--- config.mk ---
export PLATFORM = ihp-sg13g2
export DESIGN_NAME = gpio_pwm_ctrl_flat
export DESIGN_NICKNAME = d
export VERILOG_FILES = /design/src/rtl/gpio_pwm_ctrl_if.sv /design/src/rtl/gpio_pwm_ctrl.sv /design/src/flat_wrapper.sv
export SDC_FILE = /design/constraint.sdc
export NUM_CORES = 1
export LEC_CHECK = 0
export BUFFER_PORTS_ARGS = -buffer_cell sg13g2_buf_2
export CAP_MARGIN = 10
export CELL_PAD_IN_SITES_DETAIL_PLACEMENT = 2
export CELL_PAD_IN_SITES_GLOBAL_PLACEMENT = 2
export CORE_UTILIZATION = 45
export DETAILED_ROUTE_END_ITERATION = 10
export HOLD_SLACK_MARGIN = 0.03
export PLACE_DENSITY_LB_ADDON = 0.1
export SKIP_CTS_REPAIR_TIMING = 1
export SLEW_MARGIN = 20
export SYNTH_ARGS = -nofsm -noshare
export SYNTH_HDL_FRONTEND = slang
export SYNTH_SLANG_ARGS = --single-unit
--- constraint.sdc ---
create_clock -name clk -period 2.8 [get_ports clk]
set_input_delay 0.14 -clock clk [delete_from_list [all_inputs] [get_ports clk]]
set_output_delay 0.14 -clock clk [all_outputs]
set_load 0.1 [all_outputs]
--- src/rtl/gpio_pwm_ctrl_if.sv ---
// gpio_pwm_ctrl_if: CPU data-store bus into the GPIO/PWM register block.
interface gpio_pwm_ctrl_if;
  logic        we;
  logic [31:0] addr;
  logic [31:0] wr_data;
  logic [31:0] rd_data;
  modport master (output we, addr, wr_data, input rd_data);
  modport slave (input we, addr, wr_data, output rd_data);
endinterface

--- src/rtl/gpio_pwm_ctrl.sv ---
// gpio_pwm_ctrl: memory-mapped GPIO/LED controller with direct, PWM, blink and inverted modes per channel.
module gpio_pwm_ctrl #(
  parameter int          NUM_CH     = 8,
  parameter logic [31:0] BASE_ADDR  = 32'h20000,
  parameter int          PRESCALE_W = 16,
  parameter int          PWM_W      = 8
) (
  input  logic                clk,
  input  logic                rst_n,
  gpio_pwm_ctrl_if.slave      bus,
  output logic [NUM_CH-1:0]   gpio_o
);
  localparam logic [PWM_W-1:0] PWM_MAX = '1;
  logic [NUM_CH-1:0]     out_r;
  logic [2*NUM_CH-1:0]   mode_r;
  logic [PRESCALE_W-1:0] presc_r;
  logic [PRESCALE_W-1:0] tick_cnt;
  logic [PWM_W-1:0]      pwm_cnt;
  logic [PWM_W-1:0]      duty [NUM_CH];
  logic [PWM_W-1:0]      duty_sh [NUM_CH];
  logic                  blink_ph;
  logic                  hit, wr, tick, wrap;
  logic [5:0]            off;
  logic [31:0]           rd_val;
  logic [NUM_CH-1:0]     gpio_nxt;
  logic                  unused_bits;
  assign hit         = bus.addr[31:8] == BASE_ADDR[31:8];
  assign off         = bus.addr[7:2];
  assign wr          = bus.we & hit;
  assign tick        = tick_cnt == presc_r;
  assign wrap        = tick & (pwm_cnt == PWM_MAX);
  assign unused_bits = ^{bus.addr[1:0], bus.wr_data};
  always_comb begin
    rd_val = !hit ? '0 :
             off == 6'd0 ? 32'(out_r) :
             off == 6'd1 ? 32'(mode_r) :
             off == 6'd2 ? 32'(presc_r) :
             off == 6'd3 ? {16'b0, 8'(pwm_cnt), 7'b0, blink_ph} : '0;
    for (int i = 0; i < NUM_CH; i++)
      if (hit && off == 6'(i + 4)) rd_val = 32'(duty[i]);
  end
  // mode bits {hi,lo}: 00 direct, 01 pwm, 10 blink, 11 inverted
  always_comb begin
    gpio_nxt = '0;
    for (int i = 0; i < NUM_CH; i++)
      gpio_nxt[i] = mode_r[2*i+1] ? (mode_r[2*i] ? ~out_r[i] : out_r[i] & blink_ph)
                                  : (mode_r[2*i] ? pwm_cnt < duty_sh[i] : out_r[i]);
  end
  always_ff @(posedge clk or negedge rst_n) begin
    if (!rst_n) begin
      out_r       <= '0;
      mode_r      <= '0;
      presc_r     <= '0;
      tick_cnt    <= '0;
      pwm_cnt     <= '0;
      blink_ph    <= 1'b0;
      gpio_o      <= '0;
      bus.rd_data <= '0;
      for (int i = 0; i < NUM_CH; i++) begin
        duty[i]    <= '0;
        duty_sh[i] <= '0;
      end
    end else begin
      bus.rd_data <= rd_val;
      gpio_o      <= gpio_nxt;
      tick_cnt    <= ((wr && off == 6'd2) || tick) ? '0 : tick_cnt + PRESCALE_W'(1);
      if (tick) pwm_cnt <= pwm_cnt + PWM_W'(1);
      if (wrap) blink_ph <= ~blink_ph;
      if (wr && off == 6'd0) out_r <= bus.wr_data[NUM_CH-1:0];
      if (wr && off == 6'd1) mode_r <= bus.wr_data[2*NUM_CH-1:0];
      if (wr && off == 6'd2) presc_r <= bus.wr_data[PRESCALE_W-1:0];
      // shadow only reloads at period wrap so a duty change never cuts a pulse short
      for (int i = 0; i < NUM_CH; i++) begin
        if (wrap) duty_sh[i] <= duty[i];
        if (wr && off == 6'(i + 4)) duty[i] <= bus.wr_data[PWM_W-1:0];
      end
    end
  end
endmodule
--- src/flat_wrapper.sv ---
// flat-port wrapper written by rule: the top's interface ports become plain ports
module gpio_pwm_ctrl_flat 
#(
  parameter int          NUM_CH     = 8,
  parameter logic [31:0] BASE_ADDR  = 32'h20000,
  parameter int          PRESCALE_W = 16,
  parameter int          PWM_W      = 8
)
  (clk, rst_n, gpio_o, bus_we, bus_addr, bus_wr_data, bus_rd_data);
  gpio_pwm_ctrl_if bus_i ();
  input  logic clk;
  input  logic rst_n;
  output logic [NUM_CH-1:0] gpio_o;
  input wire logic [$bits(bus_i.we)-1:0] bus_we;
  input wire logic [$bits(bus_i.addr)-1:0] bus_addr;
  input wire logic [$bits(bus_i.wr_data)-1:0] bus_wr_data;
  output wire logic [$bits(bus_i.rd_data)-1:0] bus_rd_data;
  assign bus_i.we = bus_we;
  assign bus_i.addr = bus_addr;
  assign bus_i.wr_data = bus_wr_data;
  assign bus_rd_data = bus_i.rd_data;
  gpio_pwm_ctrl #(.NUM_CH(NUM_CH), .BASE_ADDR(BASE_ADDR), .PRESCALE_W(PRESCALE_W), .PWM_W(PWM_W)) u_core (.clk(clk), .rst_n(rst_n), .bus(bus_i), .gpio_o(gpio_o));
endmodule
Word level (Yosys, flattened, before mapping). Cells that the tools add are included.

Register bits: 233. Bits in latches: 0. RAM bits: 0. ROM bits: 0. Output and inout bits: 40. Memories: 0.

$add $sub $neg: 2. Multipliers: 0. Divide/modulo/power cells: 0. $lt $le $gt $ge: 8. Equal/unequal tests: 14. Shift-type cells: 0. Mux-type cells: 38. Bitwise logic cells: 19. Reduce and logical (&&, ||, !) cells: 21.

Operators by type and width (number): $mux 32 (12); $lt 8x8->1 (8); $mux 16 (2); $eq 24x10->1 const B (1); $eq 6x3->1 const B (4); $eq 6x4->1 const B (4); $mux 1 (24); $logic_and 1x1->1 (19); $add 16x1->16 const B (1); $eq 16x16->1 (1); $eq 6x2->1 const B (2); $and 1x1->1 (10); $not 1->1 (9); $add 8x1->8 const B (1); $eq 8x8->1 const B (1); $eq 6x1->1 const B (1); $logic_not 6->1 (1); $logic_or 1x1->1 (1).

Depth between registers and ports, before layout. Gate-level depths: netlist of run 1.

Depth in word-level cells: 14. Mapped depth: 10. Mapped depth without buffers: 6.

Worst setup path before layout of run 1. OpenSTA, ideal clock, no wires.

Kind: flip-flop to flip-flop. Start: register u_core.tick_cnt[8]. End: register u_core.duty_sh[43] (netlist bit). Library setup time: 0.122 ns. Data arrival time: 1.386 ns. Data required time: 2.678 ns. Setup slack: 1.293 ns. Stages on the path, launching flop included: 11. Buffers on the path: 4. Period minus slack after synthesis: 1.507 ns. Cell sequence: dfrbpq_1 buf_2 xor2_1 nor4_1 nand4_1 or2_1 buf_4 nor3_2 buf_8 buf_8 mux2_1.

Cells in the longest elaborated chain, start to end: 2.

RTL lines: from (decl) (RTL line gpio_pwm_ctrl.sv:17) `logic [PRESCALE_W-1:0] tick_cnt;`; from (signal assigned) (RTL line gpio_pwm_ctrl.sv:66) `tick_cnt <= ((wr && off == 6'd2) || tick) ? '0 : tick_cnt + PRESCALE_W'(1);`; $eq 16x16->1 (RTL line gpio_pwm_ctrl.sv:30) `assign tick = tick_cnt == presc_r;`; $and 1x1->1 (RTL line gpio_pwm_ctrl.sv:31) `assign wrap = tick & (pwm_cnt == PWM_MAX);`; to (signal, indexed assignment) (RTL line gpio_pwm_ctrl.sv:74) `if (wrap) duty_sh[i] <= duty[i];`; to (decl) (RTL line gpio_pwm_ctrl.sv:20) `logic [PWM_W-1:0] duty_sh [NUM_CH];`.

Every way passes these cells. A chain may end at the register's enable or synchronous reset.

Final worst setup path of run 1.
Start: register u_core.presc_r[14]. End: register u_core.duty_sh[11] (netlist bit).

Cells in the longest elaborated chain, start to end: 2.

RTL lines: from (decl) (RTL line gpio_pwm_ctrl.sv:16) `logic [PRESCALE_W-1:0] presc_r;`; from (signal assigned) (RTL line gpio_pwm_ctrl.sv:71) `if (wr && off == 6'd2) presc_r <= bus.wr_data[PRESCALE_W-1:0];`; $eq 16x16->1 (RTL line gpio_pwm_ctrl.sv:30); $and 1x1->1 (RTL line gpio_pwm_ctrl.sv:31).

Every way passes these cells.

==> metrics, run 1 <==
total core area 41100 um^2; Final Hold Viols 0; Cells after Synth 935; DRC 0; DR pass1 iterations 4; worst setup margin 0.474 ns; initial antenna violation count 0; Max-Cap Viols 0; CP endpoint kind register; Crit path largest cell delay 0.36 ns; Bufs and invs on worst path 2; minimum setup slack after placement 0.604 ns; DP HPWL 36200 um; # diodes 0; Critical Path AT 2.50 ns; R2R cell count 8; Bufs on Longest Clock Path 3; RSZ-0062 raised after global routing false; CP max stage cell nand4_1; quantity of I/O buffers inserted on ports 72; CTS buffer count 33; gr ovfl total 0; crit start category register; Setup CP Type register to register; vias in the first global route 8278; Die W 240 um; Seq cells post-synth 217; Critical Path RT 2.98 ns; Hold Crit Class input port to register; Vias 7477; library cells used by synthesis 30; CP cell instances xor2_1 -> nor4_1 -> nand4_1 -> or2_1 -> nor3_2 -> buf_2 -> buf_1 -> mux2_1; ANT nets after route 0; max-fanout violation count 0; main combinational cell family by area after synthesis multiplexers; synth top area cells dfrbpq_1 56%, mux2_1 17%, a22oi_1 2.9%; P_leak 1360 nW; Yosys Warn Count 1; clk sink count 217; share of cells above drive strength 1 10.4%; Compound-Gate Fraction of Synth Area 8.12%; maximum clock frequency 430 MHz; Total GRT Usage 10.6%; Simple-Gate Fraction of Synth Area 10.9%; status complete, no violations; Worst-Skew Late Latency 0.30 ns; setup total negative slack 0 ns; Synth top area share 56.0%; Rows 53; Clock Pin Slew Worst Setup and Hold Paths 0.03 ns; Slew Limit Fails 0; initial cell density of the core 46.3%; Final Cycle Share 83.1%; Power Density 326 nW/um^2; Yosys top cell by area dfrbpq_1; nets 1133; Detailed Route Iter0 Violations 346; R2R Path End u_core.duty_sh[11]; top_reg_cell synth dfrbpq_1; Rel. slew slack 71.0%; WL per Instance 43.3 um; H-tree levels 2; die area 57800 um^2; multiplexer share of the synthesized area 17.1%; CP max FO 8; io pins 107; Mapped Area 19000 um^2; CTS tree built; Crit path max-delay family simple AND/OR/NAND/NOR gates; Worst Skew 0.00409 ns; root buffer cell buf_8; syn avg cell area 20.3 um^2; Hold Crit Endpoint u_core.mode_r[15]; Die Y 240 um; drt total wl 46200 um; Worst VDD drop 0.00650 V; Hold Path Origin bus_wr_data[15]; Metal2 Use GR 26.5%; Area growth, synth to finish 11.6%; Metal3 usage in global routing 16.7%; largest net degree at the start of global routing 9; sequential area share after synthesis 56.0%; placer congestion estimate 0.562; fin crit period 2.33 ns; Crit Reg-Reg Startpoint u_core.presc_r[14]; vias per inst 7.01; num tapcells 0; Metal4 Use GR 0.128%; GRT Max-Usage Layer Metal2; Hold Path Stages 2; Slew @ Worst Pin 0.728 ns; top-count cell post-synth dfrbpq_1; global-route wire length before repair 68900 um; r2r setup slk 0.47 ns; Synth top cells by count 217 x dfrbpq_1, 179 x mux2_1, 68 x buf_1, 57 x o21ai_1; XOR/XNOR share of the synthesized area 3.06%; final setup fails 0
==> cell usage in the layout, fill, tap and decap left out, types with 6 or more instances in the layout <==
cell,instances
buf_2,75
nand2_1,50
buf_1,87
xor2_1,26
a21oi_1,27
dlygate4sd3_1,6
nand3b_1,6
nand2b_1,38
nor4_1,14
buf_16,29
and2_1,15
nor2_1,32
inv_1,30
a221oi_1,12
nand4_1,8
mux2_1,179
tielo,16
nor3_1,13
xnor2_1,14
nor2b_1,21
dfrbpq_1,217
o21ai_1,57
nand3_1,21
a22oi_1,50
==> where the power goes <==
group	internal, W	total [W]	switching, W
Sequential	0.00419	0.00420	0.00000244
Combinational	0.0000435	0.000192	0.000148
Clock	0.00163	0.00253	0.000900
Total	0.00586	0.00692	0.00105
==> cell families (layout without fill, tap and decap cells) <==
family | after synthesis | count (layout)
buffers and inverters | 116 | 232
and+or+nand+nor | 231 | 231
muxes | 179 | 179
DFF | 217 | 217
AOI/OAI and AO/OA | 151 | 151
xor gates and xnor gates | 40 | 40
other | 1 | 16
==> worst max path at each step <==
stage	to	from	slack [ns]	depth (start not counted)
detailed placement	u_core.duty_sh[8]	u_core.presc_r[14]	0.60	8
CTS	u_core.duty_sh[11]	u_core.presc_r[14]	0.51	8
floorplan	u_core.duty_sh[43]	u_core.tick_cnt[8]	1.29	10
global placement	u_core.duty_sh[26]	u_core.presc_r[14]	0.63	8
global route	u_core.duty_sh[8]	u_core.presc_r[15]	0.35	8
finish	u_core.duty_sh[11]	u_core.presc_r[14]	0.47	8
==> area by class of cell <==
cell class                 instances  area [um^2]
clock buffer                      34         1430
clock inverter                     1         5.44
fill                            2349        19900
inverter                          29          158
multi-input combinational        601         7440
sequential                       217        10600
tie                               16          116
timing repair buffer             168         1410
==> layer usage <==
| layer | vias up | wire [um] |
|---|---|---|
| Metal5 | - | 0 |
| Metal2 | 3684 | 25000 |
| Metal4 | 0 | 730 |
| Metal1 | 3712 | - |
| Metal3 | 81 | 20400 |
==> metrics by stage <==
step / utilization, % / area (um^2) / power (W) / hold slack, ns / cells
final: 51.6 / 21200 / 0.00692 / 0.0459 / 1066
after global routing: 51.6 / 21200 / 0.00705 / 0.0340 / 1066
after CTS: 51.4 / 21100 / 0.00692 / 0.0232 / 1060
after detailed placement: 47.9 / 19700 / 0.00442 / 0.312 / 1025
after global placement: 47.9 / 19700 / 0.00441 / 0.311 / 1025
after floorplan: - / 19100 / 0.00432 / 0.237 / 950
==> sequential cells by signal, summed over array words and instances, names as in the netlist <==
name	flops
u_core.blink_ph	1
u_core.bus.rd_data	16
u_core.duty	64
u_core.duty_sh	64
u_core.gpio_o	8
u_core.mode_r	16
u_core.out_r	8
u_core.presc_r	16
u_core.pwm_cnt	8
u_core.tick_cnt	16
Power figures use the tool's default switching activity.
==> run 2: changes to the inputs <==
--- a/config.mk
+++ b/config.mk
@@ -9,7 +9,7 @@
 export CAP_MARGIN = 10
 export CELL_PAD_IN_SITES_DETAIL_PLACEMENT = 2
 export CELL_PAD_IN_SITES_GLOBAL_PLACEMENT = 2
-export CORE_UTILIZATION = 45
+export CORE_UTILIZATION = 42
 export DETAILED_ROUTE_END_ITERATION = 10
 export HOLD_SLACK_MARGIN = 0.03
 export PLACE_DENSITY_LB_ADDON = 0.1
==> constraint.sdc (replaced) <==
create_clock -name clk -period 2.2 [get_ports clk]
set_input_delay 0.11 -clock clk [delete_from_list [all_inputs] [get_ports clk]]
set_output_delay 0.11 -clock clk [all_outputs]
set_load 0.1 [all_outputs]
==> metrics, run 2 (synthesis results as in run 1) <==
status complete, no violations; WL per Instance 43.6 um (+0.74%); Slew Limit Fails 0 (unchanged); Worst-Skew Late Latency 0.31 ns (about the same); ANT nets after route 0 (unchanged); Area growth, synth to finish 12.8%; Die W 248 um (+3.0%); Bufs on Longest Clock Path 3 (unchanged); RSZ-0062 raised after global routing false; Vias 7579 (+1.4%); initial antenna violation count 0 (unchanged); Detailed Route Iter0 Violations 461 (+33%); CP cell instances xor2_1 -> nor4_1 -> nand4_1 -> buf_2 -> or2_1 -> nor3_2 -> buf_8 -> buf_4 -> buf_1 -> mux2_1; Cells after DPL 1039 (+1.4%); Finished Cell Area 21400 um^2 (+1.1%); Reg area 10600 um^2 (unchanged); Setup CP Type register to register; Final Cycle Share 90.3% (+7.2 points); Crit path largest cell delay 0.24 ns (-0.12 ns); CP max stage cell buf_1; root buffer cell buf_8; Critical Path RT 2.39 ns (-0.59 ns); vias per inst 6.98 (-0.50%); Hold Crit Class input port to register; fin crit period 1.99 ns (-0.339 ns); Non-Filler Instances 1086 (+1.9%); Clock Pin Slew Worst Setup and Hold Paths 0.03 ns (about the same); final setup fails 0 (unchanged); setup total negative slack 0 ns (unchanged); Worst VDD drop 0.00782 V (+20%); Max-Cap Viols 0 (unchanged); multi-input logic area 7440 um^2 (unchanged); placer congestion estimate 0.564 (+0.32%); Final Hold Viols 0 (unchanged); crit start category register; worst setup margin 0.214 ns (-0.261 ns); DP HPWL 37200 um (+2.9%); CTS buffer count 33 (unchanged); Slew @ Worst Pin 0.594 ns (-0.134 ns); num tapcells 0 (unchanged); r2r setup slk 0.21 ns (-0.26 ns); total core area 44100 um^2 (+7.4%); DRC 0 (unchanged); minimum setup slack after placement 0.137 ns (-0.467 ns); most frequent cells in the layout 217 x dfrbpq_1, 179 x mux2_1, 92 x buf_1, 82 x buf_2, 57 x o21ai_1; Bufs and invs on worst path 4 (+2); max-fanout violation count 0 (unchanged); Die Y 248 um (+3.0%); initial cell density of the core 43.1% (-3.2 points); drt total wl 47400 um (+2.6%); Total GRT Usage 10.1% (-0.44 points); nets 1153 (+1.8%); Crit path max-delay family simple AND/OR/NAND/NOR gates; most common cell after layout, fill and taps aside dfrbpq_1; Area after DPL 19800 um^2 (+0.81%); CTS tree built; io pins 107 (unchanged); global-route wire length before repair 69600 um (+0.94%); die area 61300 um^2 (+6.1%); CP endpoint kind register; CP max FO 8 (unchanged); DR pass1 iterations 4 (unchanged); share of cells above drive strength 1 11.2% (+0.82 points); H-tree levels 2 (unchanged); Worst Skew 0.00860 ns (+0.00451 ns); gr ovfl total 0 (unchanged); fill cell count 2615 (+11%); P_leak 1530 nW (+13%); quantity of I/O buffers inserted on ports 72 (unchanged); maximum clock frequency 503 MHz (+17%); Rows 55 (+3.8%); largest net degree at the start of global routing 9 (unchanged); top flop regs u_core.duty x64, u_core.duty_sh x64; vias in the first global route 8185 (-1.1%); # diodes 0 (unchanged); Power Density 411 nW/um^2 (+26%); clk sink count 217 (unchanged); Critical Path AT 2.17 ns (-0.33 ns); Final Util 48.6% (-3.0 points); Rel. slew slack 76.3% (+5.3 points)
[run 2: cell types whose count changed in the layout (fill, tap and decap cells not counted)]
cell | previous run | this run
buf_1 | 87 | 92
buf_2 | 75 | 82
buf_4 | 0 | 2
buf_8 | 5 | 7
dlygate4sd3_1 | 6 | 10
[run 2: per-stage QoR]
step,power [W],hold WS [ns]
floorplan,0.00549,0.207
global placement,0.00562,0.308
detailed placement,0.00562,0.312
CTS,0.00881,-0.0136
global route,0.00897,0.0331
finish,0.00882,0.0467
[run 2: worst register-to-register path, stage delays in order (launching register included)]
cell and delay (ns):
dfrbpq_1 0.22, xor2_1 0.12, nor4_1 0.20, nand4_1 0.14
buf_2 0.11, or2_1 0.16, nor3_2 0.20, buf_8 0.15
buf_4 0.11, buf_1 0.24, mux2_1 0.22
[run 2: cell type report]
class	instances	share of cell area (%)
sequential	217	49.6
multi-input combinational	601	34.7
timing repair buffer	188	7.70
clock buffer	34	6.69
inverter	29	0.736
tie	16	0.542
clock inverter	1	0.0254
[run 2: routing by layer]
layer   GRT usage [%]  vias to the layer above  routed length, um
Metal5              0                        -                  0
Metal3           15.8                      110              20700
Metal2           25.4                     3721              25200
Metal1              -                     3748                  -
Metal4          0.312                        0               1460
[run 2: report_power, final]
part | internal (W) | switching [W] | total, W
combinational | 0.0000601 | 0.000190 | 0.000250
clock | 0.00207 | 0.00115 | 0.00323
sequential | 0.00534 | 0.00000347 | 0.00534
total | 0.00747 | 0.00135 | 0.00882
[run 2: worst paths after layout]
kind                                         start            endpoint  cells past startpoint
worst max-delay path            u_core.presc_r[14]  u_core.duty_sh[29]                     10
worst min-delay path                bus_wr_data[3]     u_core.duty[51]                      2
worst max register to register  u_core.presc_r[14]  u_core.duty_sh[29]                     10
worst min register to register  u_core.duty_sh[27]  u_core.duty_sh[27]                      1
max in group asynchronous                    rst_n  u_core.duty_sh[49]                      4
min in group asynchronous                    rst_n  u_core.duty_sh[63]                      2
==> run 3: changes to the inputs <==
--- a/config.mk
+++ b/config.mk
@@ -13,6 +13,7 @@
 export DETAILED_ROUTE_END_ITERATION = 10
 export HOLD_SLACK_MARGIN = 0.03
 export PLACE_DENSITY_LB_ADDON = 0.1
+export RECOVER_POWER = 25
 export SKIP_CTS_REPAIR_TIMING = 1
 export SLEW_MARGIN = 20
 export SYNTH_ARGS = -nofsm -noshare
==> metrics, run 3 (synthesis results as in run 1) <==
status complete, no violations; Final Cycle Share 89.8% (-0.48 points); CTS tree built; top flop regs u_core.duty x64, u_core.duty_sh x64; quantity of I/O buffers inserted on ports 72 (unchanged); drt total wl 47400 um (about the same); R2R cell count 10 (unchanged); max-fanout violation count 0 (unchanged); Hold Path Origin bus_wr_data[3]; nets 1153 (unchanged); R2R Path End u_core.duty_sh[29]; Worst-Skew Late Latency 0.31 ns (about the same); Critical Path AT 2.16 ns (about the same); WL per Instance 43.7 um (about the same); Non-Filler Instances 1086 (unchanged); DR pass1 iterations 4 (unchanged); vias per inst 6.96 (-0.29%); Worst Skew 0.00843 ns (-0.000172 ns); crit start category register; Crit Reg-Reg Startpoint u_core.presc_r[14]; most frequent cells in the layout 217 x dfrbpq_1, 179 x mux2_1, 97 x buf_1, 77 x buf_2, 57 x o21ai_1; Area after DPL 19800 um^2 (unchanged); total power 0.00882 W (about the same); Final Hold Viols 0 (unchanged); Area growth, synth to finish 12.8% (about the same); num tapcells 0 (unchanged); global-route wire length before repair 69600 um (unchanged); minimum setup slack after placement 0.137 ns (unchanged); Power Density 412 nW/um^2 (about the same); CP endpoint kind register; share of cells above drive strength 1 10.8% (-0.46 points); Setup CP Type register to register; Slew @ Worst Pin 0.593 ns (-0.000642 ns); worst setup margin 0.224 ns (+0.0106 ns); Bufs on Longest Clock Path 3 (unchanged); initial cell density of the core 43.1% (unchanged); Hold Crit Endpoint u_core.duty[51]; P_leak 1530 nW (about the same); Clock Pin Slew Worst Setup and Hold Paths 0.03 ns (about the same); r2r setup slk 0.22 ns (about the same); Detailed Route Iter0 Violations 438 (-5.0%); gr ovfl total 0 (unchanged); Worst VDD drop 0.00785 V (+0.42%); maximum clock frequency 506 MHz (+0.54%); Metal2 Use GR 25.4% (unchanged); DRC 0 (unchanged); Hold Crit Class input port to register; Slew Limit Fails 0 (unchanged); Critical Path RT 2.39 ns (about the same); vias in the first global route 8185 (unchanged); GRT Max-Usage Layer Metal2; Hold Path Stages 2 (unchanged); ANT nets after route 0 (unchanged); CTS buffer count 33 (unchanged); Finished Cell Area 21400 um^2 (about the same); setup total negative slack 0 ns (unchanged); die area 61300 um^2 (unchanged); Die W 248 um (unchanged); io pins 107 (unchanged); fin crit period 1.98 ns (-0.0106 ns); RSZ-0062 raised after global routing false; clk sink count 217 (unchanged); H-tree levels 2 (unchanged); Rows 55 (unchanged); most common cell after layout, fill and taps aside dfrbpq_1; Die Y 248 um (unchanged); Total GRT Usage 10.1% (unchanged); Metal3 usage in global routing 15.8% (unchanged); largest net degree at the start of global routing 9 (unchanged); total core area 44100 um^2 (unchanged); Rel. slew slack 76.3% (about the same); DP HPWL 37200 um (unchanged); # diodes 0 (unchanged); final setup fails 0 (unchanged); initial antenna violation count 0 (unchanged); Metal4 Use GR 0.312% (unchanged); Max-Cap Viols 0 (unchanged); CP max FO 8 (unchanged); Vias 7557 (-0.29%); Cells after DPL 1039 (unchanged); placer congestion estimate 0.564 (unchanged); root buffer cell buf_8
[run 3: cell count changes in the layout (fill, tap and decap cells not counted)]
cell,before,now
buf_2,82,77
buf_1,92,97
[run 3: cell type report]
class,instances,area (um^2)
tie cells,16,116
clock inverters,1,5.44
repair buffers,188,1640
multi-input cells,601,7440
flip-flops and latches,217,10600
fillers,2618,22700
inverters,29,158
clock buffers,34,1430
[run 3: metrics by stage]
| step | hold WS, ns | utilization, % |
|---|---|---|
| 2_1_floorplan | 0.207 | - |
| 3_3_place_gp | 0.308 | 44.9 |
| 3_5_place_dp | 0.312 | 44.9 |
| 4_1_cts | -0.0136 | 48.2 |
| 5_1_grt | 0.0331 | 48.6 |
| 6_report | 0.0504 | 48.6 |
[run 3: worst max path at each step]
stage / start / endpoint / slack [ns] / cells after the start
final: u_core.presc_r[14] / u_core.duty_sh[29] / 0.22 / 10
after global routing: u_core.tick_cnt[11] / u_core.duty_sh[45] / 0.07 / 10
after detailed placement: u_core.presc_r[14] / u_core.duty_sh[29] / 0.14 / 9
after CTS: u_core.presc_r[14] / u_core.duty_sh[12] / 0.12 / 9
after global placement: u_core.tick_cnt[0] / u_core.duty_sh[31] / 0.36 / 8
after floorplan: u_core.tick_cnt[8] / u_core.duty_sh[43] / 0.69 / 10
[run 3: per-layer routing]
metal,vias to the layer above,wire length [um],share of wire (%)
Metal2,3706,25700,54
Metal3,102,20700,44
Metal5,-,0,0
Metal4,0,1020,2.2
Metal1,3749,-,-
[run 3: worst max-delay path, stage by stage, from the launching register on]
cell	delay, ns
dfrbpq_1	0.22
xor2_1	0.12
nor4_1	0.21
nand4_1	0.14
buf_2	0.11
or2_1	0.15
nor3_2	0.20
buf_8	0.15
buf_4	0.10
buf_1	0.24
mux2_1	0.22
[run 3: report_power, final]
group	switching (W)	internal [W]
logic	0.000191	0.0000591
registers	0.00000345	0.00534
clock network	0.00116	0.00207
